[src/rtl/tx_fifo.sv]
// tx_fifo: transmit FIFO between the system write port and the output shift
// register. First-word-fall-through: the head word is always on pop_data
// (zero when empty). Sticky overflow/underflow flags record lost traffic.
//
// Ports:
//   clk, rst       rising-edge clock, synchronous active-high reset
//   push_data/en   word written by the system, one per cycle
//   pop_en         head consumed by the OSR
//   pop_data       head word (combinational from registered state)
//   flush          discard contents; same-cycle push/pop ignored
//   clear_flags    clear overflow/underflow (a same-cycle new event wins)
//   full, empty    level == DEPTH / level == 0
//   level          occupancy 0..DEPTH
//   overflow       sticky: push attempted while full without a pop
//   underflow      sticky: pop attempted while empty
module tx_fifo #(
  parameter int unsigned DEPTH = 4,
  parameter int unsigned WIDTH = 32
) (
  input  logic                     clk,
  input  logic                     rst,
  input  logic [WIDTH-1:0]         push_data,
  input  logic                     push_en,
  input  logic                     pop_en,
  output logic [WIDTH-1:0]         pop_data,
  input  logic                     flush,
  input  logic                     clear_flags,
  output logic                     full,
  output logic                     empty,
  output logic [$clog2(DEPTH):0]   level,
  output logic                     overflow,
  output logic                     underflow
);

  localparam int unsigned PW = $clog2(DEPTH);
  localparam int unsigned LW = PW + 1;

  logic [WIDTH-1:0] mem_q [DEPTH];
  logic [WIDTH-1:0] mem_d [DEPTH];
  logic [PW-1:0]    rd_ptr_q, rd_ptr_d;
  logic [PW-1:0]    wr_ptr_q, wr_ptr_d;
  logic [LW-1:0]    level_q, level_d;
  logic             overflow_q, overflow_d;
  logic             underflow_q, underflow_d;

  logic push_acc;
  logic pop_acc;
  logic ovf_evt;
  logic udf_evt;

  assign full      = (level_q == LW'(DEPTH));
  assign empty     = (level_q == '0);
  assign level     = level_q;
  assign overflow  = overflow_q;
  assign underflow = underflow_q;
  assign pop_data  = empty ? '0 : mem_q[rd_ptr_q];

  always_comb begin
    // A pop in the same cycle frees the slot, so a push into a full FIFO
    // is still accepted; flush suppresses every transfer and flag event.
    push_acc = !flush && push_en && (!full || pop_en);
    pop_acc  = !flush && pop_en && !empty;
    ovf_evt  = !flush && push_en && full && !pop_en;
    udf_evt  = !flush && pop_en && empty;

    mem_d    = mem_q;
    rd_ptr_d = rd_ptr_q;
    wr_ptr_d = wr_ptr_q;
    level_d  = level_q;

    if (flush) begin
      rd_ptr_d = '0;
      wr_ptr_d = '0;
      level_d  = '0;
    end else begin
      if (push_acc) begin
        mem_d[wr_ptr_q] = push_data;
        wr_ptr_d        = wr_ptr_q + PW'(1);
      end
      if (pop_acc) begin
        rd_ptr_d = rd_ptr_q + PW'(1);
      end
      level_d = level_q + LW'(push_acc) - LW'(pop_acc);
    end

    // Set wins over clear.
    overflow_d  = (clear_flags ? 1'b0 : overflow_q)  | ovf_evt;
    underflow_d = (clear_flags ? 1'b0 : underflow_q) | udf_evt;
  end

  always_ff @(posedge clk) begin
    if (rst) begin
      rd_ptr_q    <= '0;
      wr_ptr_q    <= '0;
      level_q     <= '0;
      overflow_q  <= 1'b0;
      underflow_q <= 1'b0;
    end else begin
      rd_ptr_q    <= rd_ptr_d;
      wr_ptr_q    <= wr_ptr_d;
      level_q     <= level_d;
      overflow_q  <= overflow_d;
      underflow_q <= underflow_d;
    end
  end

  // Storage needs no reset; a write during reset is harmless because level is 0.
  always_ff @(posedge clk) begin
    mem_q <= mem_d;
  end

endmodule
[config.mk]
export PLATFORM = ihp-sg13g2
export DESIGN_NAME = tx_fifo
export DESIGN_NICKNAME = d
export VERILOG_FILES = /design/src/rtl/tx_fifo.sv
export SDC_FILE = /design/constraint.sdc
export NUM_CORES = 1
export LEC_CHECK = 0
export ABC_CLOCK_PERIOD_IN_PS = 3750
export BUFFER_PORTS_ARGS = -buffer_cell sg13g2_buf_2
export CELL_PAD_IN_SITES_DETAIL_PLACEMENT = 1
export CELL_PAD_IN_SITES_GLOBAL_PLACEMENT = 1
export CORE_ASPECT_RATIO = 1.75
export CORE_UTILIZATION = 54
export CTS_CLUSTER_SIZE = 8
export DETAILED_ROUTE_END_ITERATION = 6
export GPL_TIMING_DRIVEN = 0
export PLACE_DENSITY = 0.95
export SLEW_MARGIN = 20
export SYNTH_ARGS = -nofsm -noshare
export SYNTH_HDL_FRONTEND = slang
export SYNTH_SLANG_ARGS = --single-unit
[constraint.sdc]
create_clock -name clk -period 3.75 [get_ports clk]
set_clock_uncertainty 0.1 [all_clocks]
set_input_delay 0.5625 -clock clk [delete_from_list [all_inputs] [get_ports clk]]
set_output_delay 0.5625 -clock clk [all_outputs]
set_load 0.02 [all_outputs]
[ihp-sg13g2_excerpts/config.mk]
# From ihp-sg13g2/config.mk (excerpt)
# The design's config.mk overrides what is set with ?=.
export DONT_USE_CELLS += \
sg13g2_lgcp_1 \
sg13g2_sighold \
sg13g2_slgcp_1 \
sg13g2_dfrbp_2
export IO_PLACER_V ?= Metal2
export IO_PLACER_H ?= Metal3
export CORE_MARGIN ?= 17.5
export PLACE_DENSITY ?= 0.65
export MIN_ROUTING_LAYER    ?= Metal2
export MAX_ROUTING_LAYER    ?= Metal5
[ihp-sg13g2_excerpts/tech.lef]
# From ihp-sg13g2/lef/sg13g2_tech.lef (excerpt)
LAYER Metal2
  TYPE ROUTING ;
  DIRECTION VERTICAL ;
  PITCH 0.48 ;
  WIDTH 0.20 ;
END Metal2
LAYER Metal3
  TYPE ROUTING ;
  DIRECTION HORIZONTAL ;
  PITCH 0.42 ;
  WIDTH 0.20 ;
END Metal3
LAYER Metal4
  TYPE ROUTING ;
  DIRECTION VERTICAL ;
  PITCH 0.48 ;
  WIDTH 0.20 ;
END Metal4
LAYER Metal5
  TYPE ROUTING ;
  DIRECTION HORIZONTAL ;
  PITCH 0.42 ;
  WIDTH 0.20 ;
END Metal5
# From ihp-sg13g2/lef/sg13g2_stdcell.lef (excerpt)
SITE CoreSite
  CLASS CORE ;
  SIZE 0.48 BY 3.78 ;
END CoreSite
[ihp-sg13g2_excerpts/setRC.tcl]
# From ihp-sg13g2/setRC.tcl (excerpt)
# kohm/um and pF/um, for estimates until the routed wires are extracted.
set_layer_rc -layer Metal2 -resistance 2.53519E-03 -capacitance 1.69121E-04
set_layer_rc -layer Metal3 -resistance 1.54329E-03 -capacitance 1.82832E-04
set_layer_rc -layer Metal4 -resistance 6.31424E-04 -capacitance 1.66454E-04
set_layer_rc -layer Metal5 -resistance 6.84051E-04 -capacitance 8.57431E-05
set_wire_rc -signal -resistance 2.07259E-03 -capacitance 1.73072E-04
set_wire_rc -clock -resistance 2.48603E-03 -capacitance 1.44812E-04
[ihp-sg13g2_excerpts/cells.lib]
/* An excerpt, not the whole library; the values are those that the flow read. It holds, for a
   selection of cell families, the type with the most total area after synthesis (run 1). It also
   covers part of the worst setup path after synthesis (run 1). Some of that path's arcs have their
   delay table, with only the index points near the path's slews and loads. Other cells, attributes
   and tables are omitted. */
/* ihp-sg13g2/lib/sg13g2_stdcell_typ_1p20V_25C.lib */
library (sg13g2_stdcell_typ_1p20V_25C) {
  delay_model : table_lookup;
  capacitive_load_unit (1,pf);
  leakage_power_unit : "1pW";
  time_unit : "1ns";
  voltage_unit : "1V";
  nom_temperature : 25;
  nom_voltage : 1.2;
  operating_conditions (sg13g2_stdcell_typ_1p20V_25C) {
    process : 1;
    temperature : 25;
    voltage : 1.2;
  }
  lu_table_template (TIMING_DELAY_7x7ds1) {
    variable_1 : input_net_transition;
    variable_2 : total_output_net_capacitance;
  }
  cell (sg13g2_buf_16) {
    area : 45.36;
    pin (X) {
      direction : "output";
      function : "A";
      max_capacitance : 4.8;
      timing () {
        related_pin : "A";
        timing_sense : positive_unate;
        timing_type : combinational;
        cell_fall (TIMING_DELAY_7x7ds1) {
          index_1 ("0.0186, 0.0966, 0.174, 0.3294");
          index_2 ("0.001, 0.3744");
          values ( \
            "0.0631229, 0.12956", \
            "0.100157, 0.167888", \
            "0.124746, 0.194519", \
            "0.160312, 0.234926" \
          );
        }
      }
    }
    pin (A) {
      direction : "input";
      capacitance : 0.0170499;
    }
  }
  cell (sg13g2_dfrbpq_1) {
    area : 48.9888;
    cell_leakage_power : 510.516;
    pin (Q) {
      direction : "output";
      function : "IQ";
      max_capacitance : 0.3;
      timing () {
        related_pin : "CLK";
        timing_sense : non_unate;
        timing_type : rising_edge;
        cell_fall (TIMING_DELAY_7x7ds1) {
          index_1 ("0.0186, 0.0966");
          index_2 ("0.0234, 0.039");
          values ( \
            "0.209118, 0.243731", \
            "0.246853, 0.281603" \
          );
        }
      }
    }
    pin (CLK) {
      direction : "input";
      capacitance : 0.00276968;
    }
    pin (D) {
      direction : "input";
      capacitance : 0.00141962;
    }
    pin (RESET_B) {
      direction : "input";
      capacitance : 0.00508666;
    }
    ff (IQ,IQN) {
      clear : "RESET_B'";
      clocked_on : "CLK";
      next_state : "D";
    }
  }
  cell (sg13g2_mux2_1) {
    area : 18.144;
    cell_leakage_power : 246.339;
    pin (X) {
      direction : "output";
      function : "(!S*A0)+(S*A1)";
      max_capacitance : 0.3;
    }
    pin (A0) {
      direction : "input";
      capacitance : 0.00278055;
    }
    pin (A1) {
      direction : "input";
      capacitance : 0.00288461;
    }
    pin (S) {
      direction : "input";
      capacitance : 0.00505031;
    }
  }
  cell (sg13g2_nor2b_1) {
    area : 9.072;
    cell_leakage_power : 130.258;
    pin (Y) {
      direction : "output";
      function : "!(A+!B_N)";
      max_capacitance : 0.3;
      timing () {
        related_pin : "A";
        timing_sense : negative_unate;
        timing_type : combinational;
        cell_fall (TIMING_DELAY_7x7ds1) {
          index_1 ("0.0966, 0.174, 0.3294, 0.6408");
          index_2 ("0.001, 0.0234");
          values ( \
            "0.0430792, 0.119788", \
            "0.0544813, 0.15415", \
            "0.0687593, 0.205549", \
            "0.0872191, 0.280762" \
          );
        }
      }
    }
    pin (A) {
      direction : "input";
      capacitance : 0.00292348;
    }
    pin (B_N) {
      direction : "input";
      capacitance : 0.00226593;
    }
  }
  cell (sg13g2_nor3_1) {
    area : 9.072;
    pin (Y) {
      direction : "output";
      function : "!(A+B+C)";
      max_capacitance : 0.3;
      timing () {
        related_pin : "A";
        timing_sense : negative_unate;
        timing_type : combinational;
        cell_rise (TIMING_DELAY_7x7ds1) {
          index_1 ("0.0186, 0.0966, 0.174");
          index_2 ("0.001, 0.0234");
          values ( \
            "0.0767666, 0.275602", \
            "0.10234, 0.302984", \
            "0.117871, 0.324683" \
          );
        }
      }
    }
    pin (A) {
      direction : "input";
      capacitance : 0.00301098;
    }
    pin (B) {
      direction : "input";
      capacitance : 0.00302226;
    }
    pin (C) {
      direction : "input";
      capacitance : 0.00289876;
    }
  }
}
### The excerpt's cells in the synthesized netlist (run 1)

Instances and area
* dfrbpq_1: number 137, total area 6711.5 µm²
* mux2_1: number 126, total area 2286.1 µm²
* nor2b_1: number 35, total area 317.5 µm²
* buf_16: number 5, total area 226.8 µm²
* nor3_1: number 3, total area 27.2 µm²
* types not in the excerpt (27): number 111, total area 2180.8 µm²
* total: number 417, total area 11750.0 µm²

### Cell delays on the worst setup path before layout (run 1)

Ideal clock, no wire load.

* kind: register to output
* clock arrival at the launching flip-flop: 0.0000 ns

Arc by arc
* dfrbpq_1: pins CLK to Q, transitions rise to fall, input transition 0.0000 ns, fanout 2, load 0.0368 pF, arc delay 0.2297 ns
* buf_16: pins A to X, transitions fall to fall, input transition 0.1184 ns, fanout 8, load 0.0417 pF, arc delay 0.1145 ns
* nor3_1: pins A to Y, transitions fall to rise, input transition 0.0273 ns, fanout 1, load 0.0023 pF, arc delay 0.0911 ns
* buf_1: pins A to X, transitions rise to rise, input transition 0.0700 ns, fanout 9, load 0.0243 pF, arc delay 0.1402 ns
* buf_1: pins A to X, transitions rise to rise, input transition 0.1075 ns, fanout 10, load 0.0470 pF, arc delay 0.2181 ns
* nor2b_1: pins A to Y, transitions rise to fall, input transition 0.1990 ns, fanout 1, load 0.0200 pF, arc delay 0.1464 ns

* data arrival time: 0.9400 ns
* data required time: 3.0875 ns
* setup slack: 2.1475 ns

==> impl_results.md, run 1 <==
- CTS Root Cell: buf_8
- Die area: 0.0337 sq mm
- Placed cells: 653
- Final net count: 742
- Top-Level Pins: 77
- DR vias: 4236
- Crit path required time: 3090 ps
- Rows: 51
- Clock latency on the worst-skew pair: 370 ps
- Die height: 230 um
- Internal power: 3.63 mW
- HP Class: flip-flop to flip-flop
- Register share of total power: 0.517
- #FFs+latches synth: 137
- Core Region: 0.0214 sq mm
- Clk slew on worst S/H paths: 30 ps
- Sequential area share after synthesis: 0.571
- Max Clock Freq: 393 MHz
- Synth top area cells: dfrbpq_1 57%, mux2_1 19%, mux4_1 10%, nor2b_1 2.7%, buf_8 2.2%
- Most frequent cells in the layout: 137 x dfrbpq_1, 137 x tiehi, 126 x mux2_1, 82 x buf_2, 44 x buf_8
- Min cycle time layout: 2550 ps
- Pre-CTS setup slack: 1540 ps
- Routed wire length: 25200 um
- Crit. End Element: output port
- Ant diodes: 0
- Crit Path Class: flip-flop to output port
- Vias in the first global route: 4716
- 1st-pass router iterations: 4
- Switch Pwr: 0.722 mW
- Slew Limit Fails: 0
- Final setup vio count: 0
- Wire per inst: 35.4 um
- Final setup TNS: 0 ps
- Clock sinks: 137
- Outcome: finished, violations left
- PortBufs: 76
- Failing checks: fanout limit
- Hold Path Depth: 1
- Critical Path, Cell by Cell: buf_16 -> buf_1 -> nor3_1 -> buf_1 -> buf_1 -> buf_1 -> buf_1 -> nor2b_1 -> buf_2
- H-Tree Depth: 5
- Syn Area/Cell: 28.2 sq um
- DR iter-0 viols: 290
- R2r worst-path depth: 7
- Worst Setup Start Kind: flip-flop
- CTS Buf Count: 49
- Post-cts resize count: 0
- Worst ir drop on vdd: 2570 uV
- DRC viols: 0
- Mapped cell area: 0.0118 sq mm
- Post-route insts no fill: 711
- Postcts setup bufs: 0
- Unique masters post-synth: 32
- Max-fanout violation count: 1
- Share of the synthesized area in the top cell type: 0.571
- Critical-path maximum fanout: 8
- RSZ-0062 raised after global routing: no
- PwrDens: 287 mW/mm^2
- Final hold viol count: 0
- Total power: 4.36 mW
- CTS tree: done
- Slew HR: 0.808
- Initial antenna violation count: 0
- CTS Hold Bufs: 0
- Leading area contributor after synthesis: dfrbpq_1
- Crit-path max cell delay: 230 ps
- Hpwl dp: 17300 um
- Clock power frac: 0.419
- Sw Ratio: 0.166
- Yosys Warn Count: 1
- DR vias/cell: 5.96
- Routability cong.: 0.524
- CP dominant cell by count: buf_1
- Period utilization: 0.679
- Tap cell count: 0
- First-pass GRT wire length: 38400 um
- Synth Flop Type: dfrbpq_1
- Global route total overflow: 0
- Setup ws final: 1200 ps
- Cells after Synth: 417
- Worst Max-Slew Pin Slew: 482 ps
- WP data arrival: 1880 ps
- Die width: 147 um
- CTS max path bufs: 3
- Comb power frac: 0.064
- Leakage: 445 nW
- CP max stage cell: buf_1
- Post-route ant nets: 0
- GRT Resource Usage Total: 0.107
- Largest net degree at the start of global routing: 17
- Max_cap viols: 0
- Initial Util: 0.550
- Share of post-route cells with drive strength above 1: 0.219
- Layout overhead on the synthesized area: 29.0%
- Fillers: 1140
- Hold Slack: 216 ps
layout make-up:
| cell class | count | area [sq um] | share of cell area |
|---|---|---|---|
| clock inverters | 9 | 49.0 | 0.00323 |
| plain buffers | 34 | 642 | 0.0424 |
| flip-flops and latches | 137 | 6710 | 0.443 |
| tie cells | 137 | 994 | 0.0656 |
| repair buffers | 100 | 864 | 0.0570 |
| multi-input cells | 242 | 4360 | 0.288 |
| inverters | 3 | 29.0 | 0.00192 |
| clock buffers | 49 | 1500 | 0.0993 |
worst max-delay path: cells and delay by family, from the launching register on:
kind,cells,cell delay [ps]
buf+inv,7,1080
flops,1,200
simple gates,2,230
cells by family (layout without fill, tap and decap cells):
| kind of cell | count (synthesis) | count (layout) | share of synthesized area |
|---|---|---|---|
| AOI/OAI and AO/OA | 12 | 12 | 0.00988 |
| xor gates and xnor gates | 3 | 3 | 0.00371 |
| buffers and inverters | 37 | 195 | 0.0571 |
| DFF | 137 | 137 | 0.571 |
| muxes | 160 | 160 | 0.302 |
| other | 1 | 137 | 0.000618 |
| and+or+nand+nor | 67 | 67 | 0.0557 |
per-layer routing:
layer,global-route usage,vias to the layer above,wire length (um)
Metal3,0.135,87,9340
Metal4,0,0,895
Metal5,0,-,0
Metal1,-,2111,-
Metal2,0.316,2038,14900
cells in the mapped netlist, drive strengths merged (4+ instances only):
library cell,count
dfrbpq,137
mux2,128
nor2b,35
buf,34
mux4,32
a21oi,6
nor2,6
nand2,5
nand3b,4
final timing paths:
check             startpoint           end  slack (ps)
setup / recovery    level[1]  pop_data[24]        1200
hold / removal     mem_q[92]     mem_q[92]         220
setup reg to reg    level[1]    mem_q[122]        1800
hold reg to reg    mem_q[92]     mem_q[92]         220
power by group through the flow:
stage	Sequential [mW]	Clock (mW)	Combinational, mW
6_report	2.25	1.83	0.279
5_1_grt	2.26	1.91	0.301
4_1_cts	2.25	1.84	0.274
3_5_place_dp	2.26	0	0.264
3_3_place_gp	2.25	0	0.249
2_1_floorplan	2.24	0	0.204
sequential cells by signal, summed over array words and instances, names as in the netlist:
signal and cells:
level 3, wr_ptr_q 2, mem_q 128, underflow 1
rd_ptr_q 2, overflow 1
stage by stage:
stage / area, sq um / utilization
floorplan: 12700 / -
global placement: 13400 / 0.628
detailed placement: 13600 / 0.636
CTS: 15200 / 0.709
global route: 15200 / 0.709
finish: 15200 / 0.709
(Power assumes the default switching activity.)
==> inputs of run 2 (changes only) <==
--- a/config.mk
+++ b/config.mk
@@ -5,16 +5,16 @@
 export SDC_FILE = /design/constraint.sdc
 export NUM_CORES = 1
 export LEC_CHECK = 0
-export ABC_CLOCK_PERIOD_IN_PS = 3750
+export ABC_CLOCK_PERIOD_IN_PS = 2240
 export BUFFER_PORTS_ARGS = -buffer_cell sg13g2_buf_2
 export CELL_PAD_IN_SITES_DETAIL_PLACEMENT = 1
 export CELL_PAD_IN_SITES_GLOBAL_PLACEMENT = 1
 export CORE_ASPECT_RATIO = 1.75
-export CORE_UTILIZATION = 54
+export CORE_UTILIZATION = 45
 export CTS_CLUSTER_SIZE = 8
 export DETAILED_ROUTE_END_ITERATION = 6
 export GPL_TIMING_DRIVEN = 0
-export PLACE_DENSITY = 0.95
+export PLACE_DENSITY = 0.87
 export SLEW_MARGIN = 20
 export SYNTH_ARGS = -nofsm -noshare
 export SYNTH_HDL_FRONTEND = slang
==> constraint.sdc (replaced) <==
create_clock -name clk -period 2.24 [get_ports clk]
set_clock_uncertainty 0.1 [all_clocks]
set_input_delay 0.336 -clock clk [delete_from_list [all_inputs] [get_ports clk]]
set_output_delay 0.336 -clock clk [all_outputs]
set_load 0.02 [all_outputs]
==> run 2 against run 1 <==
Net effect:
- the run still ends with fanout limit unresolved
- final cell count grew 0.14%
- critical endpoint is now pop_data[18]
- sequential cell count is the same
- register-to-register slack lost 1500 ps
- setup slack lost 1000 ps
- critical path type unchanged
- first-iteration DRC count shrank 45%
==> impl_results.md, run 2 (synthesis gave the netlist of run 1 again) <==
- Outcome: finished, violations left
- Failing checks: fanout limit
- RSZ-0062 raised after global routing: no
- Slew HR: 0.794 (-0.0137)
- Worst Max-Slew Pin Slew: 517 ps (+34.3 ps)
- Critical Path, Cell by Cell: buf_16 -> buf_1 -> nor3_1 -> buf_2 -> buf_4 -> buf_1 -> buf_4 -> nor2b_1 -> buf_2
- Switch Pwr: 1.16 mW (+61%)
- Crit Path Class: flip-flop to output port
- Reg-to-reg endpoint: mem_q[124]
- Die area: 0.0391 sq mm (+16%)
- Crit path required time: 1800 ps (-1290 ps)
- DR vias/cell: 5.65 (-5.1%)
- Period utilization: 0.916
- Initial Util: 0.457 (-0.0926)
- GRT Resource Usage Total: 0.0820 (-0.0248)
- 1st-pass router iterations: 4 (unchanged)
- Routability cong.: 0.511 (-2.5%)
- Min cycle time layout: 2050 ps
- Clock latency on the worst-skew pair: 360 ps (about the same)
- Register with the most flip-flops: mem_q
- CTS max path bufs: 3 (unchanged)
- Most frequent cells in the layout: 137 x dfrbpq_1, 137 x tiehi, 126 x mux2_1, 87 x buf_2, 44 x buf_8
- Hpwl dp: 17000 um (-1.8%)
- Rows: 56 (+9.8%)
- Max reg flops: 128 (unchanged)
- H-Tree Depth: 5 (unchanged)
- Worst ir drop on vdd: 17600 uV (+580%)
- Crit-path max cell delay: 210 ps (-20 ps)
- DR iter-0 viols: 159 (-45%)
- Wire per inst: 32.4 um (-8.4%)
- DRC viols: 0 (unchanged)
- Metal4 WL: 182 um (-80%)
- Max Clock Freq: 487 MHz
- WP data arrival: 1620 ps (-260 ps)
- DR vias: 4024 (-5.0%)
- Max-fanout violation count: 1 (unchanged)
- Layout overhead on the synthesized area: 29.4%
- Initial antenna violation count: 0 (unchanged)
- Crit. End Element: output port
- DP Area: 0.0136 sq mm (unchanged)
- CTS Root Cell: buf_8
- Hold endpoint: mem_q[11]
- Hold Crit Start: push_data[11]
- Metal3 Wirelength: 9100 um (-2.6%)
- Slew Limit Fails: 0 (unchanged)
- Cell area after layout: 0.0152 sq mm (+0.36%)
- Placed cells: 653 (unchanged)
- Largest net degree at the start of global routing: 17 (unchanged)
- CP max stage cell: dfrbpq_1
- Clock power frac: 0.418 (about the same)
- Final net count: 743 (+0.13%)
- Final setup TNS: 0 ps (unchanged)
- Postcts setup bufs: 0 (unchanged)
- Clock sinks: 137 (unchanged)
- Register share of total power: 0.519 (+0.002)
- Crit Reg-Reg Startpoint: level[1]
- Final setup vio count: 0 (unchanged)
- Sw Ratio: 0.160 (-0.00521)
- Core Region: 0.0257 sq mm (+20%)
- PwrDens: 477 mW/mm^2 (+66%)
- Final hold viol count: 0 (unchanged)
- Post-route insts no fill: 712 (+0.14%)
- First-pass GRT wire length: 35600 um (-7.3%)
- Fillers: 1475 (+29%)
- Max_cap viols: 0 (unchanged)
- Share of post-route cells with drive strength above 1: 0.232 (+0.0123)
- R2r worst-path depth: 7 (unchanged)
- R2R Setup Slk: 270 ps (-1530 ps)
- Ant diodes: 0 (unchanged)
- Vias in the first global route: 4700 (-0.34%)
- Wl on Metal2: 13800 um (-7.5%)
- Die height: 249 um (+8.1%)
- CTS tree: done
- Routed wire length: 23100 um (-8.3%)
- Clk slew on worst S/H paths: 30 ps (about the same)
- HP Class: primary input to flip-flop
- PortBufs: 76 (unchanged)
- Critical-path maximum fanout: 8 (unchanged)
- Leakage: 713 nW (+60%)
- Die width: 157 um (+7.3%)
- Comb power frac: 0.063 (about the same)
- Global route total overflow: 0 (unchanged)
- Worst Setup Start Kind: flip-flop
- Internal power: 6.09 mW (+67%)
- Setup ws final: 188 ps (-1020 ps)
- Hold Slack: 84.5 ps (-132 ps)
- Post-route ant nets: 0 (unchanged)
- Tap cell count: 0 (unchanged)
- Hold Path Depth: 2 (+1)
- CTS Buf Count: 49 (unchanged)
- Pre-CTS setup slack: 221 ps (-1320 ps)
- Top-Level Pins: 77 (unchanged)
[run 2: cell types whose count changed in the layout (fill, tap and decap cells not counted), sizes merged]
cell         previous run  this run
dlygate4sd3             0         1
[run 2: worst max path at each step]
stage / slack, ps / startpoint / end
2_1_floorplan: 860 / level[2] / pop_data[20]
5_1_grt: 30 / level[1] / pop_data[14]
6_report: 190 / level[1] / pop_data[18]
4_1_cts: 0.3 / level[1] / pop_data[1]
3_5_place_dp: 220 / level[1] / pop_data[21]
3_3_place_gp: 620 / flush / mem_q[111]
[run 2: area by class of cell]
class                   instances  area, sq um  share of cell area
clock inverters                 9         49.0             0.00322
plain buffers                  34          646              0.0425
flip-flops and latches        137         6710               0.441
repair buffers                101          914              0.0601
tie cells                     137          994              0.0654
clock buffers                  49         1500              0.0989
inverters                       3         29.0             0.00191
multi-input cells             242         4360               0.287
[run 2: power groups by stage]
stage          sequential, mW  clock, mW  combinational (mW)
2_1_floorplan            3.75          0               0.342
3_3_place_gp             3.77          0               0.420
3_5_place_dp             3.79          0               0.445
4_1_cts                  3.77       3.06               0.455
5_1_grt                  3.78       3.18               0.497
6_report                 3.76       3.03               0.458
[run 2: per-stage QoR]
step | utilization | power [mW]
4_1_cts | 0.590 | 7.28
2_1_floorplan | - | 4.09
6_report | 0.592 | 7.25
3_5_place_dp | 0.529 | 4.23
5_1_grt | 0.592 | 7.46
3_3_place_gp | 0.522 | 4.19
[run 2: per-layer routing]
metal,track usage,vias to the layer above,part of all wire
Metal1,-,2110,-
Metal2,0.222,1884,0.60
Metal3,0.116,30,0.39
Metal4,0,0,0.0079
Metal5,0,-,0
[run 2: what timing repair did]
| action | in CTS | in global routing |
|---|---|---|
| cloned | 0 | 0 |
| resized for setup | 5 | 8 |
| setup endpoints to repair | 25 | 24 |
| hold endpoints to repair | 2 | 0 |
| hold buffers | 1 | 0 |
[run 2: critical path, delay by kind of cell (launching register included)]
kind,cells,cell delay (ps)
buffers and inverters,7,860
and+or+nand+nor,2,170
DFF,1,210
==> inputs of run 3 (changes only) <==
--- a/config.mk
+++ b/config.mk
@@ -5,7 +5,7 @@
 export SDC_FILE = /design/constraint.sdc
 export NUM_CORES = 1
 export LEC_CHECK = 0
-export ABC_CLOCK_PERIOD_IN_PS = 2240
+export ABC_CLOCK_PERIOD_IN_PS = 1700
 export BUFFER_PORTS_ARGS = -buffer_cell sg13g2_buf_2
 export CELL_PAD_IN_SITES_DETAIL_PLACEMENT = 1
 export CELL_PAD_IN_SITES_GLOBAL_PLACEMENT = 1
==> constraint.sdc (replaced) <==
create_clock -name clk -period 1.7 [get_ports clk]
set_clock_uncertainty 0.1 [all_clocks]
set_input_delay 0.255 -clock clk [delete_from_list [all_inputs] [get_ports clk]]
set_output_delay 0.255 -clock clk [all_outputs]
set_load 0.02 [all_outputs]
==> run 3 against run 2 <==
Net effect:
- non-clock buffer count is 33 higher
- global-route usage is 0.26 points higher
- die area did not move
- largest cell class unchanged
- power rose by 33%
- the flow still finishes with violations (fanout limit)
- first-iteration DRC count rose by 21%
- wire length grew 4.3%
- setup slack worse by 120 ps
- via count rose by 3.2%
- final cell count is 4.6% higher
- clock power rose by 32%
- clock-buffer cell count unchanged
==> impl_results.md, run 3 (synthesis gave the netlist of run 1 again) <==
- R2R Setup Slk: 120 ps (-150 ps)
- WP data arrival: 1280 ps (-340 ps)
- Routed wire length: 24100 um (+4.3%)
- HP Class: primary input to flip-flop
- Comb power frac: 0.070 (+0.007)
- Largest net degree at the start of global routing: 17 (unchanged)
- GRT Resource Usage Total: 0.0846 (+0.00261)
- Final setup vio count: 0 (unchanged)
- Max_cap viols: 0 (unchanged)
- Tap cell count: 0 (unchanged)
- PwrDens: 599 mW/mm^2 (+26%)
- Crit. Startpoint: rd_ptr_q[0]
- Max-fanout violation count: 1 (unchanged)
- Core Region: 0.0257 sq mm (unchanged)
- Global route total overflow: 0 (unchanged)
- CTS Root Cell: buf_8
- DRC viols: 0 (unchanged)
- Min cycle time layout: 1640 ps
- Crit. End Element: output port
- Fillers: 1417 (-3.9%)
- Failing checks: fanout limit
- Final Util: 0.625 (+0.0337)
- Die width: 157 um (unchanged)
- Period utilization: 0.963
- Worst Setup Start Kind: flip-flop
- Die area: 0.0391 sq mm (unchanged)
- Register share of total power: 0.515 (-0.004)
- CP max stage cell: mux4_1
- Setup ws final: 63.3 ps (-125 ps)
- Reg-to-reg endpoint: mem_q[20]
- R2r worst-path depth: 8 (+1)
- CTS Buf Count: 49 (unchanged)
- CP dominant cell by count: buf_8
- Worst setup endpoint: pop_data[27]
- Internal power: 8.08 mW (+33%)
- Post-route ant nets: 0 (unchanged)
- DR vias: 4151 (+3.2%)
- Total power: 9.63 mW (+33%)
- Outcome: finished, violations left
- Register with the most flip-flops: mem_q
- Max reg flops: 128 (unchanged)
- Share of post-route cells with drive strength above 1: 0.259 (+0.0273)
- Critical-path maximum fanout: 8 (unchanged)
- Clock sinks: 137 (unchanged)
- Worst Max-Slew Pin Slew: 304 ps (-212 ps)
- Die height: 249 um (unchanged)
- Worst ir drop on vdd: 23200 uV (+32%)
- Crit Reg-Reg Startpoint: level[1]
- CTS max path bufs: 3 (unchanged)
- Crit Path Class: flip-flop to output port
- Routability cong.: 0.511 (unchanged)
- DR vias/cell: 5.57 (-1.4%)
- Hpwl dp: 17000 um (unchanged)
- Commonest non-fill, non-tap cell in the layout: tiehi
- Vias in the first global route: 4849 (+3.2%)
- Clock latency on the worst-skew pair: 360 ps (about the same)
- Final hold viol count: 0 (unchanged)
- 1st-pass router iterations: 4 (unchanged)
- Slew HR: 0.879 (+0.0847)
- Initial antenna violation count: 0 (unchanged)
- Critical Path, Cell by Cell: buf_8 -> buf_8 -> buf_8 -> mux4_1 -> nor2b_1 -> buf_2
- Wire per inst: 32.3 um (-0.30%)
- Most frequent cells in the layout: 137 x tiehi, 135 x dfrbpq_1, 126 x mux2_1, 89 x buf_2, 55 x buf_8
- Switch Pwr: 1.55 mW (+33%)
- Initial Util: 0.457 (unchanged)
- H-Tree Depth: 5 (unchanged)
- PortBufs: 76 (unchanged)
- Clk slew on worst S/H paths: 30 ps (about the same)
- Crit-path max cell delay: 210 ps (about the same)
- Hold Slack: 12.0 ps (-72.5 ps)
- Slew Limit Fails: 0 (unchanged)
- Layout overhead on the synthesized area: 36.8%
- DR iter-0 viols: 193 (+21%)
- Max Clock Freq: 611 MHz
- Crit path required time: 1340 ps (-460 ps)
- Ant diodes: 0 (unchanged)
- Rows: 56 (unchanged)
- Final net count: 776 (+4.4%)
- Clock power frac: 0.414 (-0.004)
- Final setup TNS: 0 ps (unchanged)
- Pre-CTS setup slack: -298 ps (-519 ps)
- First-pass GRT wire length: 36800 um (+3.4%)
- Top-Level Pins: 77 (unchanged)
- Leakage: 678 nW (-5.0%)
- CTS tree: done
- Sw Ratio: 0.161 (+0.000720)
-- run 3: cell count changes in the layout (fill, tap and decap cells not counted) --
| cell | delta |
|---|---|
| dfrbpq_2 | +2 |
| buf_2 | +2 |
| nor3_2 | +1 |
| buf_1 | -9 |
| nor3_1 | -1 |
| dlygate4sd3_1 | +24 |
| buf_16 | +5 |
| nor2b_1 | -7 |
| nor2b_2 | +7 |
| buf_8 | +11 |
| dfrbpq_1 | -2 |
-- run 3: layout make-up --
cell class | count | area, sq um | share of cell area
Sequential cell | 137 | 6720 | 0.418
Timing Repair Buffer | 136 | 1640 | 0.102
Clock buffer | 49 | 1500 | 0.0936
Buffer | 32 | 751 | 0.0467
Inverter | 3 | 29.0 | 0.00181
Tie cell | 137 | 994 | 0.0619
Multi-Input combinational cell | 242 | 4390 | 0.273
Clock inverter | 9 | 49.0 | 0.00305
-- run 3: timing repair --
item,CTS,global route
endpoints found under the hold margin,58,6
resized for setup,65,12
setup endpoints to repair,128,55
hold buffers,21,4
pin swaps,1,2
setup buffers,3,8
-- run 3: how the worst min path moves through the flow --
stage,startpoint,cells past startpoint,end
6_report,push_data[0],2,mem_q[32]
5_1_grt,push_data[6],2,mem_q[6]
4_1_cts,push_data[22],2,mem_q[118]
3_3_place_gp,mem_q[122],1,mem_q[122]
3_5_place_dp,mem_q[46],1,mem_q[46]
2_1_floorplan,mem_q[100],1,mem_q[100]
-- run 3: power groups by stage --
stage	logic, mW	registers, mW	clock network [mW]
finish	0.679	4.96	3.99
global route	0.731	4.98	4.19
CTS	0.653	4.96	4.03
detailed placement	0.586	4.99	0
global placement	0.553	4.96	0
floorplan	0.451	4.94	0
-- run 3: layer usage --
| layer | share of wire | global-route usage | wire (um) |
|---|---|---|---|
| Metal5 | 0 | 0 | 0 |
| Metal4 | 0.0027 | 0 | 64 |
| Metal3 | 0.39 | 0.119 | 9290 |
| Metal2 | 0.61 | 0.230 | 14700 |
-- run 3: critical path, delay by kind of cell, from the launching register on --
family	cells	cell delay, ps
buffers and inverters	4	400
and+or+nand+nor	1	130
muxes	1	210
DFF	1	180
-- run 3: per-stage QoR --
step	instances	instance area, sq um
finish	745	16100
detailed placement	653	13600
CTS	734	15800
floorplan	553	12700
global route	745	16100
global placement	629	13400
